## src/rtl/bcd_operand_entry.sv

```systemverilog
// bcd_operand_entry: edits a NUM_DIGITS BCD operand from button pulses and holds it with a valid/ack handshake
module bcd_operand_entry #(
  parameter int NUM_DIGITS   = 3,
  parameter int SEL_W        = 2,
  parameter int CLEAR_ON_ACK = 1
) (
  input  logic                    clk,
  input  logic                    resetPulse,
  input  logic                    incPulse,
  input  logic                    decPulse,
  input  logic                    selPulse,
  input  logic                    clearPulse,
  input  logic                    enterPulse,
  input  logic                    operandAck,
  output logic [4*NUM_DIGITS-1:0] operand,
  output logic [SEL_W-1:0]        digitSel,
  output logic                    operandValid,
  output logic                    editActive
);
  typedef enum logic {EDIT, HOLD} state_t;
  localparam logic [SEL_W-1:0] LAST_SEL = SEL_W'(NUM_DIGITS - 1);
  state_t state;
  logic [4*NUM_DIGITS-1:0] nextOperand;
  logic [3:0] d;
  // only the selected digit moves; wrap inside 0..9 with no carry/borrow
  always_comb begin
    nextOperand = operand;
    d = '0;
    for (int i = 0; i < NUM_DIGITS; i++) begin
      d = operand[i*4 +: 4];
      if (digitSel == SEL_W'(i))
        nextOperand[i*4 +: 4] = incPulse ? (d == 4'd9 ? 4'd0 : d + 4'd1)
                                         : (d == 4'd0 ? 4'd9 : d - 4'd1);
    end
  end
  always_ff @(posedge clk or negedge resetPulse) begin
    if (!resetPulse) begin
      state        <= EDIT;
      operand      <= '0;
      digitSel     <= '0;
      operandValid <= 1'b0;
      editActive   <= 1'b1;
    end else if (state == EDIT) begin
      if (clearPulse) begin
        operand  <= '0;
        digitSel <= '0;
      end else if (enterPulse) begin
        state        <= HOLD;
        operandValid <= 1'b1;
        editActive   <= 1'b0;
      end else if (selPulse)
        digitSel <= (digitSel == LAST_SEL) ? '0 : digitSel + 1'b1;
      else if (incPulse ^ decPulse)
        operand <= nextOperand;
    end else if (clearPulse || operandAck) begin
      state        <= EDIT;
      operandValid <= 1'b0;
      editActive   <= 1'b1;
      if (clearPulse || CLEAR_ON_ACK != 0) begin
        operand  <= '0;
        digitSel <= '0;
      end
    end
  end
endmodule

```

## config.mk

```make
export PLATFORM = asap7
export DESIGN_NAME = bcd_operand_entry
export DESIGN_NICKNAME = d
export VERILOG_FILES = /design/src/rtl/bcd_operand_entry.sv
export SDC_FILE = /design/constraint.sdc
export NUM_CORES = 1
export LEC_CHECK = 0
export BUFFER_PORTS_ARGS = -buffer_cell BUFx2_ASAP7_75t_R
export CAP_MARGIN = 15
export CORE_AREA = 0.5 0.5 6.8 7
export CORNER = TC
export CTS_CLUSTER_SIZE = 12
export DETAILED_ROUTE_END_ITERATION = 8
export DIE_AREA = 0 0 7.3 7.5
export GPL_TIMING_DRIVEN = 1
export PLACE_DENSITY = 0.71
export SLEW_MARGIN = 30
export SYNTH_ARGS = -nofsm -noshare
export SYNTH_HDL_FRONTEND = slang
export SYNTH_SLANG_ARGS = --single-unit
```

## constraint.sdc

```tcl
# times in ps, capacitances in fF
create_clock -name clk -period 710 [get_ports clk]
set_clock_uncertainty 20 [all_clocks]
set_input_delay 71 -clock clk [delete_from_list [all_inputs] [get_ports clk]]
set_output_delay 71 -clock clk [all_outputs]
set_load 1 [all_outputs]
```

# ---- Word-level counts from Yosys, hierarchy flattened
# Index checks and enable logic that the tools add are counted.
dict set report totals {
  reg_bits 17
  out_inout_bits 16
}
dict set report op_classes {
  add_sub_neg 7
  eq_ne 9
  mux 36
  bitwise_logic 1
  n_reduce_logical 16
}
# operator count
set op_table {}
lappend op_table {{12-bit 2-to-1 mux} 6}
lappend op_table {{4-bit 2-to-1 mux} 12}
lappend op_table {{5-bit AND reduction} 3}
lappend op_table {{3-bit nonzero test} 5}
lappend op_table {{4-bit by 1-bit adder with 4-bit output, second input constant} 3}
lappend op_table {{4-bit == test, second input constant} 3}
lappend op_table {{4-bit zero test} 3}
lappend op_table {{1-bit 2-to-1 mux} 12}
lappend op_table {{2-bit 2-to-1 mux} 6}
lappend op_table {{4-bit by 1-bit subtractor with 4-bit output, second input constant} 3}
lappend op_table {{3-bit AND reduction} 2}
lappend op_table {{2-bit by 1-bit != test with 1-bit output, second input constant} 2}
lappend op_table {{3-bit by 1-bit != test with 1-bit output, second input constant} 1}
lappend op_table {{3-bit by 2-bit != test with 1-bit output, second input constant} 1}
lappend op_table {{2-bit by 1-bit adder with 2-bit output, second input constant} 1}
lappend op_table {{2-bit by 1-bit == test with 1-bit output, second input constant} 1}
lappend op_table {{2-bit == test, second input constant} 1}
lappend op_table {{2-bit zero test} 1}
lappend op_table {{2-bit nonzero test} 1}
lappend op_table {{1-bit logical OR} 1}
lappend op_table {{1-bit XOR} 1}

# ---- Longest topological paths before layout
# Gate-level depths: netlist of run 1.
dict set report logic_depth {
  depth_word 9
  depth_mapped 7
  mapped_depth_nobuf 5
}

# ---- Worst setup path before layout of run 1
# No wires, ideal clock.
dict set report synth_timing {
  path_kind {in2reg}
  start {in incPulse}
  end {reg operand[9]}
  arrival_time_ps 254.1
  t_required_ps 681.6
  setup_slack_ps 427.6
  stages 7
  cell_sequence {BUFx6f -> XOR2x1 -> AND5x1 -> OR3x1 -> BUFx6f -> OA211x2 -> AO21x2}
}
dict set report synth_via {
  elab_chain_len 7
}
# element line
set synth_rtl {}
lappend synth_rtl {{start: declaration} 9} ;# input logic incPulse,
lappend synth_rtl {{4-bit 2-to-1 mux} 32} ;# nextOperand[i*4 +: 4] = incPulse ? (d == 4'd9 ? 4'd0 : d + 4'd1)
lappend synth_rtl {{4-bit 2-to-1 mux} 31} ;# if (digitSel == SEL_W'(i))
lappend synth_rtl {{12-bit 2-to-1 mux} 53} ;# else if (incPulse ^ decPulse)
lappend synth_rtl {{12-bit 2-to-1 mux} 51} ;# end else if (selPulse)
lappend synth_rtl {{12-bit 2-to-1 mux} 47} ;# end else if (enterPulse) begin
lappend synth_rtl {{12-bit 2-to-1 mux} 44} ;# if (clearPulse) begin
lappend synth_rtl {{12-bit 2-to-1 mux} 43} ;# end else if (state == EDIT) begin
lappend synth_rtl {{end signal: assignment} 54} ;# operand <= nextOperand;
lappend synth_rtl {{end: declaration} 15} ;# output logic [4*NUM_DIGITS-1:0] operand,
# Parallel ways exist; a longest one is shown, timed or not. The select of a mux whose other input is x is not followed.
# A chain may end at the register's enable or synchronous reset.

# ---- Final worst setup path of run 1
dict set report layout_timing {
  start {reg operand[8]}
  end {out operand[8]}
}
# No word-level cell between the ends.

==> results of run 1 <==
[report_power, final]
| group | internal (W) | total [W] | switching [W] |
|---|---|---|---|
| sequential | 0.0000216 | 0.0000259 | 0.00000436 |
| combinational | 0.0000139 | 0.0000276 | 0.0000137 |
| clock | 0.0000102 | 0.0000193 | 0.00000905 |
| total | 0.0000457 | 0.0000728 | 0.0000271 |
[worst max path at each step]
stage,startpoint,end,slack (ps),depth (start not counted)
after CTS,operand[8]$_DFFE_PN0P_,operand[8],423,2
after detailed placement,incPulse,operand[9]$_DFFE_PN0P_,376,6
after global routing,operand[8]$_DFFE_PN0P_,operand[8],417,2
after floorplan,incPulse,operand[9]$_DFFE_PN0P_,428,7
final,operand[8]$_DFFE_PN0P_,operand[8],424,2
after global placement,incPulse,operand[9]$_DFFE_PN0P_,382,6
[metrics by stage]
step / instances / util (%)
after floorplan: 157 / -
final: 223 / 57.4
after detailed placement: 219 / 56.3
after CTS: 223 / 57.4
after global placement: 219 / 56.3
after global routing: 223 / 57.4
[worst max-delay path, cell delays in order, from the launching register on]
cell and delay [ps]:
DFFASRHQNx1 92, INVx2 30, BUFx2 26
[flip-flops by register name, summed over array words and instances, names as in the netlist]
| name | count |
|---|---|
| operand | 12 |
| digitSel | 2 |
| editActive | 1 |
| operandValid | 1 |
| state | 1 |
[area by class of cell]
class | instances | area, um2
fillers | 215 | 16.4
inverters | 22 | 1.01
tie cells | 17 | 0.744
clock buffers | 4 | 0.423
flip-flops and latches | 17 | 6.44
multi-input cells | 94 | 10.5
repair buffers | 23 | 1.68
well taps | 46 | 1.34
[cells in the final DEF (no fill, tap or decap), types with 6 or more instances in the layout]
master,Yosys,layout
OR4x1,6,6
DFFASRHQNx1,17,17
AO21x1,12,12
OA21x2,12,12
TIEHIx1,1,17
INVx1,19,19
OAI22x1,7,7
BUFx2,4,26
[cells by family (layout without fill, tap and decap cells)]
group	after synthesis	in the layout	synth area share [%]
buf+inv	29	49	8.98
xor+xnor	6	6	5.23
flops	17	17	34.5
simple gates	38	38	19.8
compound gates	50	50	31.3
other cells	1	17	0.234
[per-layer routing]
| layer | share of wire (%) | track usage [%] | up-vias |
|---|---|---|---|
| M1 | - | - | 550 |
| M2 | 39 | 19.5 | 804 |
| M3 | 50 | 16.6 | 96 |
| M4 | 8.1 | 1.68 | 12 |
| M5 | 1.7 | 2.00 | 0 |
| M6 | 0 | 0 | 0 |
| M7 | 0 | 0 | - |
==> flow_summary.yaml, run 1 <==
run_status:
  outcome: "finished clean"
place:
  place_hpwl_um: 269
  portBuffers: 23
  finalWeightedCongestion: 0.536
  place_ws_ps: 376
  placed_area_um2: 21.7
drt:
  wl_m2_um: 135
  drtIter0Drc: 65
  firstDrtPassIters: 2
  drc: 0
  m3WireLength_um: 173
  wl_per_cell_um: 1.54
  via_per_inst: 6.56
  ant_nets: 0
  via_count: 1462
  wl_m4_um: 28
  drt_wl_total_um: 344
floorplan:
  die_y_um: 7.50
  core_area_um2: 38.6
  fp-row-count: 23
  die_area_um2: 54.8
  die_w_um: 7.30
  pin_count: 24
  initial_core_util_pct: 48.4
global_route:
  grt_overflow: 0
  grt_max_degree: 20
  track_usage_pct: 8.15
  grt_pass1_wl_um: 564
  grt_pass1_vias: 1318
cts:
  clockBufferDepth: 2
  htree_num_levels: 1
  postCtsResizedCells: 0
  clock_sinks: 17
  clkLatencyLatePin_ps: 45
  cts-buffers-inserted: 3
  tritoncts: "built"
  cts_hold_buf: 0
  cts_setup_buffers: 0
  cts-root-buf: "BUFx2"
  clkTransAtPathRegs_ps: 32
flow_run:
  drv_cap: 0
timing:
  rsz0062_at_grt: "no"
  holdWs_ps: 8.52
  tns_ps: 0
  finalSetupViolCount: 0
  max_freq_ghz: 3.50
  timing.final.ws_setup_ps: 424
  worst_slew_pin_slew_ps: 79.3
  relSlewSlack_pct: 75.2
  slew_violations: 0
  layout_worst_path_cycle_share_pct: 40.2
  period_needed_ps: 286
  hold_viol: 0
synthesis:
  synthDistinctLibCells: 32
  syn_avg_cell_area_um2: 0.132
  ys.flop_type: "DFFASRHQNx1"
  ys_warn_count: 1
  seq_area_frac_synth_pct: 34.5
  synth-async-reset-ratio_pct: 100
  synth.ff_latch_count: 17
  synthTopCellsByCount: "INVx1 (19), DFFASRHQNx1 (17), AO21x1 (12), OA21x2 (12), OAI22x1 (7)"
  synth_area_leaders: "DFFASRHQNx1 (35%), OA21x2 (6.6%), AO21x1 (5.6%)"
  netlist_instances: 141
  synth.top_cell.area_share_pct: 34.5
  synth_area_leader_cell: "DFFASRHQNx1"
  post-synth-top-count-cell: "INVx1"
  syn_area_um2: 18.7
power_and_ir_drop:
  finalPower_w: 0.0000728
  p_leak_nw: 15.5
  ir_drop_v: 0.000917
  power_density_nw_per_um2: 3290
critical_path:
  critPathKind: "reg -> out"
  r2r-end: "operand[9]$_DFFE_PN0P_"
  crit_path_start_kind: "register"
  endpoint_kind: "output port"
  cp.arrival_ps: 195
  r2r-start: "state$_DFF_PN0_"
  path_max_fanout: 8
  ff2ff_path_depth: 5
  reg2reg_setup_slack_ps: 426
  required_ps: 619
finish:
  area_delta_synth_final_pct: 18.6
  final_cell_area_um2: 22.1
  antenna_cells: 0
  nets: 186
  drive_above_1_share_pct: 34.5
worst_hold_path:
  hp-class: "in -> async"
(Power assumes the default switching activity.)
==> run 2, diff against run 1 <==
--- a/config.mk
+++ b/config.mk
@@ -13,7 +13,7 @@
 export DETAILED_ROUTE_END_ITERATION = 8
 export DIE_AREA = 0 0 7.3 7.5
 export GPL_TIMING_DRIVEN = 1
-export PLACE_DENSITY = 0.71
+export PLACE_DENSITY = 0.73
 export SLEW_MARGIN = 30
 export SYNTH_ARGS = -nofsm -noshare
 export SYNTH_HDL_FRONTEND = slang
==> constraint.sdc (replaced) <==
# times in ps, capacitances in fF
create_clock -name clk -period 240 [get_ports clk]
set_clock_uncertainty 20 [all_clocks]
set_input_delay 24 -clock clk [delete_from_list [all_inputs] [get_ports clk]]
set_output_delay 24 -clock clk [all_outputs]
set_load 1 [all_outputs]
==> flow_summary.yaml, run 2 (synthesized netlist as in run 1, its figures left out) <==
critical_path:
  crit_path_start_kind: "register"
  cp.arrival_ps: 251
  required_ps: 251
  reg2reg_setup_slack_ps: 0.2
  crit_path_start: "state$_DFF_PN0_"
  endpoint_kind: "register"
  path_max_fanout: 5
  critPathKind: "reg -> reg"
  r2r-start: "state$_DFF_PN0_"
floorplan:
  pin_count: 24
  die_w_um: 7.30
  die_area_um2: 54.8
  core_area_um2: 38.6
  die_y_um: 7.50
  fp-row-count: 23
  initial_core_util_pct: 48.4
global_route:
  grt_pass1_vias: 1542
  grt_overflow: 0
  grt_pass1_wl_um: 648
  track_usage_pct: 9.25
  grt_max_degree: 18
timing:
  tns_ps: 0
  hold_viol: 0
  layout_worst_path_cycle_share_pct: 99.9
  finalSetupViolCount: 0
  timing.final.ws_setup_ps: 0.222
  rsz0062_at_grt: "yes"
  worst_slew_pin_slew_ps: 76.8
  holdWs_ps: 6.31
  relSlewSlack_pct: 76.0
  period_needed_ps: 240
  max_freq_ghz: 4.17
  slew_violations: 0
finish:
  max_flop_register: "operand"
  area_delta_synth_final_pct: 35.3
  mostFrequentLayoutCells: "BUFx2 (36), BUFx3 (22), INVx1 (17), DFFASRHQNx1 (17), TIEHIx1 (17)"
  nFillCells: 203
  largest_reg_flops: 12
  ff_latch_area_um2: 6.44
  drive_above_1_share_pct: 46.9
  antenna_cells: 0
  reg.largest.list: "operand: 12 flops, digitSel: 2 flops"
  final_cell_area_um2: 25.3
  layout_commonest_cell: "BUFx2"
  multi_input_area_um2: 10.6
  nets: 220
place:
  place_hpwl_um: 294
  placed_area_um2: 23.6
  portBuffers: 23
  place_ws_ps: -3.54
  finalWeightedCongestion: 0.499
worst_hold_path:
  hp-class: "in -> async"
run_status:
  outcome: "finished clean"
cts:
  htree_num_levels: 1
  clock_sinks: 17
  cts-buffers-inserted: 3
  clkLatencyLatePin_ps: 46
  cts-root-buf: "BUFx2"
  clockBufferDepth: 2
  tritoncts: "built"
  clkTransAtPathRegs_ps: 32
power_and_ir_drop:
  p_comb_share_pct: 44.8
  power_frac_clock_pct: 24.5
  power.internal_w: 0.000151
  power_frac_seq_pct: 30.7
  p_switching_w: 0.0000851
  power_density_nw_per_um2: 9340
  power.share.switching_pct: 36.1
  p_leak_nw: 20.7
  finalPower_w: 0.000236
  ir_drop_v: 0.00283
drt:
  via_per_inst: 6.28
  drc: 0
  via_count: 1613
  ant_nets: 0
  wl_per_cell_um: 1.46
  firstDrtPassIters: 4
  drt_wl_total_um: 374
  drtIter0Drc: 65
flow_run:
  drv_cap: 0
-- run 2: changes by cell type in the layout (fill, tap and decap cells not counted), sizes merged --
cell	before	now
BUF	27	61
-- run 2: worst paths after layout --
| check | end | depth (start not counted) |
|---|---|---|
| hold reg to reg | operandValid$_DFFE_PN0P_ | 1 |
| min in group clk | editActive$_DFFE_PN1P_ | 4 |
| max in group asynchronous | editActive$_DFFE_PN1P_ | 4 |
| setup / recovery | operand[9]$_DFFE_PN0P_ | 6 |
| hold / removal | operand[3]$_DFFE_PN0P_ | 4 |
| setup reg to reg | operand[9]$_DFFE_PN0P_ | 6 |
-- run 2: per-stage QoR --
step | util, % | cells
after floorplan | - | 157
after detailed placement | 61.2 | 239
after global routing | 65.5 | 257
after global placement | 61.2 | 239
final | 65.5 | 257
after CTS | 64.4 | 254
-- run 2: routing by layer --
metal | global-route usage, % | wire, um | part of all wire, % | vias to the layer above
M7 | 0 | 0 | 0 | -
M6 | 0 | 0 | 0 | 0
M5 | 2.88 | 9 | 2.4 | 0
M4 | 2.16 | 30 | 8.0 | 14
M3 | 19.1 | 202 | 54 | 85
M2 | 20.9 | 133 | 36 | 896
M1 | - | - | - | 618
-- run 2: area by class of cell --
cell class,instances,share of cell area (%)
Multi-Input combinational cell,94,42.1
Tap cell,46,5.31
Timing Repair Buffer,57,18.3
Tie cell,17,2.94
Clock buffer,4,1.67
Inverter,22,4.10
Sequential cell,17,25.5
-- run 2: power groups by stage --
stage | registers (W) | logic [W] | clock network, W
after CTS | 0.0000725 | 0.000102 | 0.0000587
after global placement | 0.0000742 | 0.0000965 | 0
after detailed placement | 0.0000745 | 0.0000977 | 0
after floorplan | 0.0000733 | 0.0000727 | 0
final | 0.0000724 | 0.000106 | 0.0000578
after global routing | 0.0000730 | 0.000111 | 0.0000602
-- run 2: repair_timing --
action / in CTS / in global routing
hold buffers: 10 / 0
resized for setup: 0 / 4
pin swaps: 3 / 10
setup buffers: 1 / 3
hold endpoints to repair: 22 / 0
endpoints found under the setup margin: 3 / 13
-- run 2: critical path, cell delays in order (launching register included) --
cell	delay [ps]
DFFASRHQNx1	78
INVx2	15
AND2x4	22
OR3x1	36
BUFx3	27
NOR2x1	10
AO21x2	16
==> run 3, diff against run 2 <==
--- a/config.mk
+++ b/config.mk
@@ -7,12 +7,12 @@
 export LEC_CHECK = 0
 export BUFFER_PORTS_ARGS = -buffer_cell BUFx2_ASAP7_75t_R
 export CAP_MARGIN = 15
-export CORE_AREA = 0.5 0.5 6.8 7
+export CORE_AREA = 3 3 9.3 9.5
 export CORNER = TC
 export CTS_CLUSTER_SIZE = 12
 export DETAILED_ROUTE_END_ITERATION = 8
-export DIE_AREA = 0 0 7.3 7.5
-export GPL_TIMING_DRIVEN = 1
+export DIE_AREA = 0 0 12.3 12.5
+export GPL_TIMING_DRIVEN = 0
 export PLACE_DENSITY = 0.73
 export SLEW_MARGIN = 30
 export SYNTH_ARGS = -nofsm -noshare
==> constraint.sdc (replaced) <==
# times in ps, capacitances in fF
create_clock -name clk -period 240 [get_ports clk]
set_clock_uncertainty 20 [all_clocks]
set_input_delay 48 -clock clk [delete_from_list [all_inputs] [get_ports clk]]
set_output_delay 48 -clock clk [all_outputs]
set_load 1 [all_outputs]
==> flow_summary.yaml, run 3 (synthesized netlist as in run 1, its figures left out) <==
cts:
  clockBufferDepth: 2
  clock_sinks: 17
  tritoncts: "built"
  htree_num_levels: 1
  clkLatencyLatePin_ps: 45
  cts-root-buf: "BUFx2"
  cts-buffers-inserted: 3
  clkTransAtPathRegs_ps: 31
finish:
  fin_util_pct: 67.6
  mostFrequentLayoutCells: "BUFx3 (27), BUFx2 (26), DFFASRHQNx1 (17), TIEHIx1 (17), INVx1 (13)"
  final_cell_area_um2: 26.3
  antenna_cells: 0
  reg.largest.list: "operand: 12 flops, digitSel: 2 flops"
  nets: 221
  drive_above_1_share_pct: 49.5
  largest_reg_flops: 12
  fin_cells: 258
  area_delta_synth_final_pct: 40.9
  max_flop_register: "operand"
  layout_commonest_cell: "BUFx3"
run_status:
  violations: "negative setup slack"
  outcome: "finished with violations"
timing:
  rsz0062_at_grt: "yes"
  layout_worst_path_cycle_share_pct: 102
  max_freq_ghz: 4.07
  timing.final.ws_setup_ps: -5.69
  tns_ps: -7.30
  worst_slew_pin_slew_ps: 79.5
  hold_viol: 0
  holdWs_ps: 8.83
  slew_violations: 0
  relSlewSlack_pct: 75.2
  finalSetupViolCount: 2
  period_needed_ps: 246
power_and_ir_drop:
  p_leak_nw: 23.7
  power.internal_w: 0.000156
  power_frac_seq_pct: 28.3
  p_comb_share_pct: 48.4
  p_switching_w: 0.0000874
  ir_drop_v: 0.00317
  power.share.switching_pct: 35.9
  power_frac_clock_pct: 23.4
  power_density_nw_per_um2: 9260
flow_run:
  drv_cap: 0
critical_path:
  crit_path_start_kind: "register"
  crit_slowest_cell: "DFFASRHQNx1"
  max_stage_delay_ps: 70
  critPathKind: "reg -> reg"
  cp.arrival_ps: 254
  cp_cell_sequence: "INVx2, AND5x1, OR3x1, BUFx6f, OA211x2, AO21x2"
  required_ps: 249
  path_max_fanout: 5
  endpoint_kind: "register"
  r2r-start: "digitSel[1]$_DFFE_PN0P_"
  crit_path_start: "digitSel[1]$_DFFE_PN0P_"
drt:
  via_per_inst: 6.17
  wl_m4_um: 49
  via_count: 1591
  wl_m2_um: 143
  drt_wl_total_um: 444
  ant_nets: 0
  drc: 0
  wl_per_cell_um: 1.72
  firstDrtPassIters: 3
  drtIter0Drc: 39
  m3WireLength_um: 236
global_route:
  grt_pass1_wl_um: 692
  grt_overflow: 0
  grt_pass1_vias: 1503
  track_usage_pct: 3.44
  grt_max_degree: 18
place:
  place_inst: 225
  placed_area_um2: 22.5
  place_hpwl_um: 334
  finalWeightedCongestion: 0.509
  portBuffers: 22
floorplan:
  initial_core_util_pct: 48.0
  die_area_um2: 154
  fp-row-count: 23
  core_area_um2: 38.9
  pin_count: 24
  die_w_um: 12.3
  die_y_um: 12.5
worst_hold_path:
  hold_start: "operandAck"
  hp-class: "in -> reg"
[run 3: changes by cell type in the layout (fill, tap and decap cells not counted), sizes merged]
cell / previous run / this run
BUF: 61 / 62
[run 3: routing by layer]
metal  GRT usage [%]  part of all wire, %  vias to the layer above
M1                 -                    -                      620
M2              6.14                   32                      856
M3              7.56                   53                       94
M4              1.95                   11                       21
M5             0.969                  3.4                        0
M6                 0                    0                        0
M7                 0                    0                        -
[run 3: critical path, delay by kind of cell (launching register included)]
kind,cells,cell delay [ps]
compound gates,2,46
buf+inv,2,31
flops,1,70
simple gates,2,61
[run 3: power by group through the flow]
stage	Combinational [W]	Sequential [W]	Clock (W)
floorplan	0.0000732	0.0000733	0
global placement	0.0000904	0.0000740	0
detailed placement	0.0000920	0.0000745	0
CTS	0.000110	0.0000684	0.0000575
global route	0.000123	0.0000692	0.0000608
finish	0.000118	0.0000688	0.0000568
[run 3: final timing paths]
| path | slack, ps | cells past startpoint | to |
|---|---|---|---|
| min in group asynchronous | 15 | 3 | operand[3]$_DFFE_PN0P_ |
| min | 9 | 3 | operandValid$_DFFE_PN0P_ |
| max reg2reg | -6 | 6 | operand[9]$_DFFE_PN0P_ |
| min reg2reg | 43 | 1 | operandValid$_DFFE_PN0P_ |
| max | -6 | 6 | operand[9]$_DFFE_PN0P_ |
| max in group asynchronous | 134 | 3 | editActive$_DFFE_PN1P_ |
[run 3: stage by stage]
step	power, W	setup slack [ps]
global placement	0.000164	-18.7
finish	0.000243	-5.69
floorplan	0.000146	-12.3
CTS	0.000236	-15.5
global route	0.000253	-10.8
detailed placement	0.000166	-19.9
[run 3: layout make-up]
cell class / count / area, um2
buffer: 6 / 0.802
fill: 203 / 12.6
sequential: 17 / 6.44
tie: 17 / 0.744
timing repair buffer: 52 / 4.52
tap: 46 / 1.34
clock buffer: 4 / 0.423
multi-input combinational: 94 / 10.9
inverter: 22 / 1.15
[run 3: timing repair]
| item | in CTS | in global routing |
|---|---|---|
| endpoints found under the hold margin | 17 | 7 |
| gates resized for setup | 5 | 15 |
| hold buffers | 1 | 2 |
| pin swaps | 4 | 9 |
| setup endpoints to repair | 21 | 17 |
| setup buffers | 19 | 8 |
| cloned | 0 | 0 |
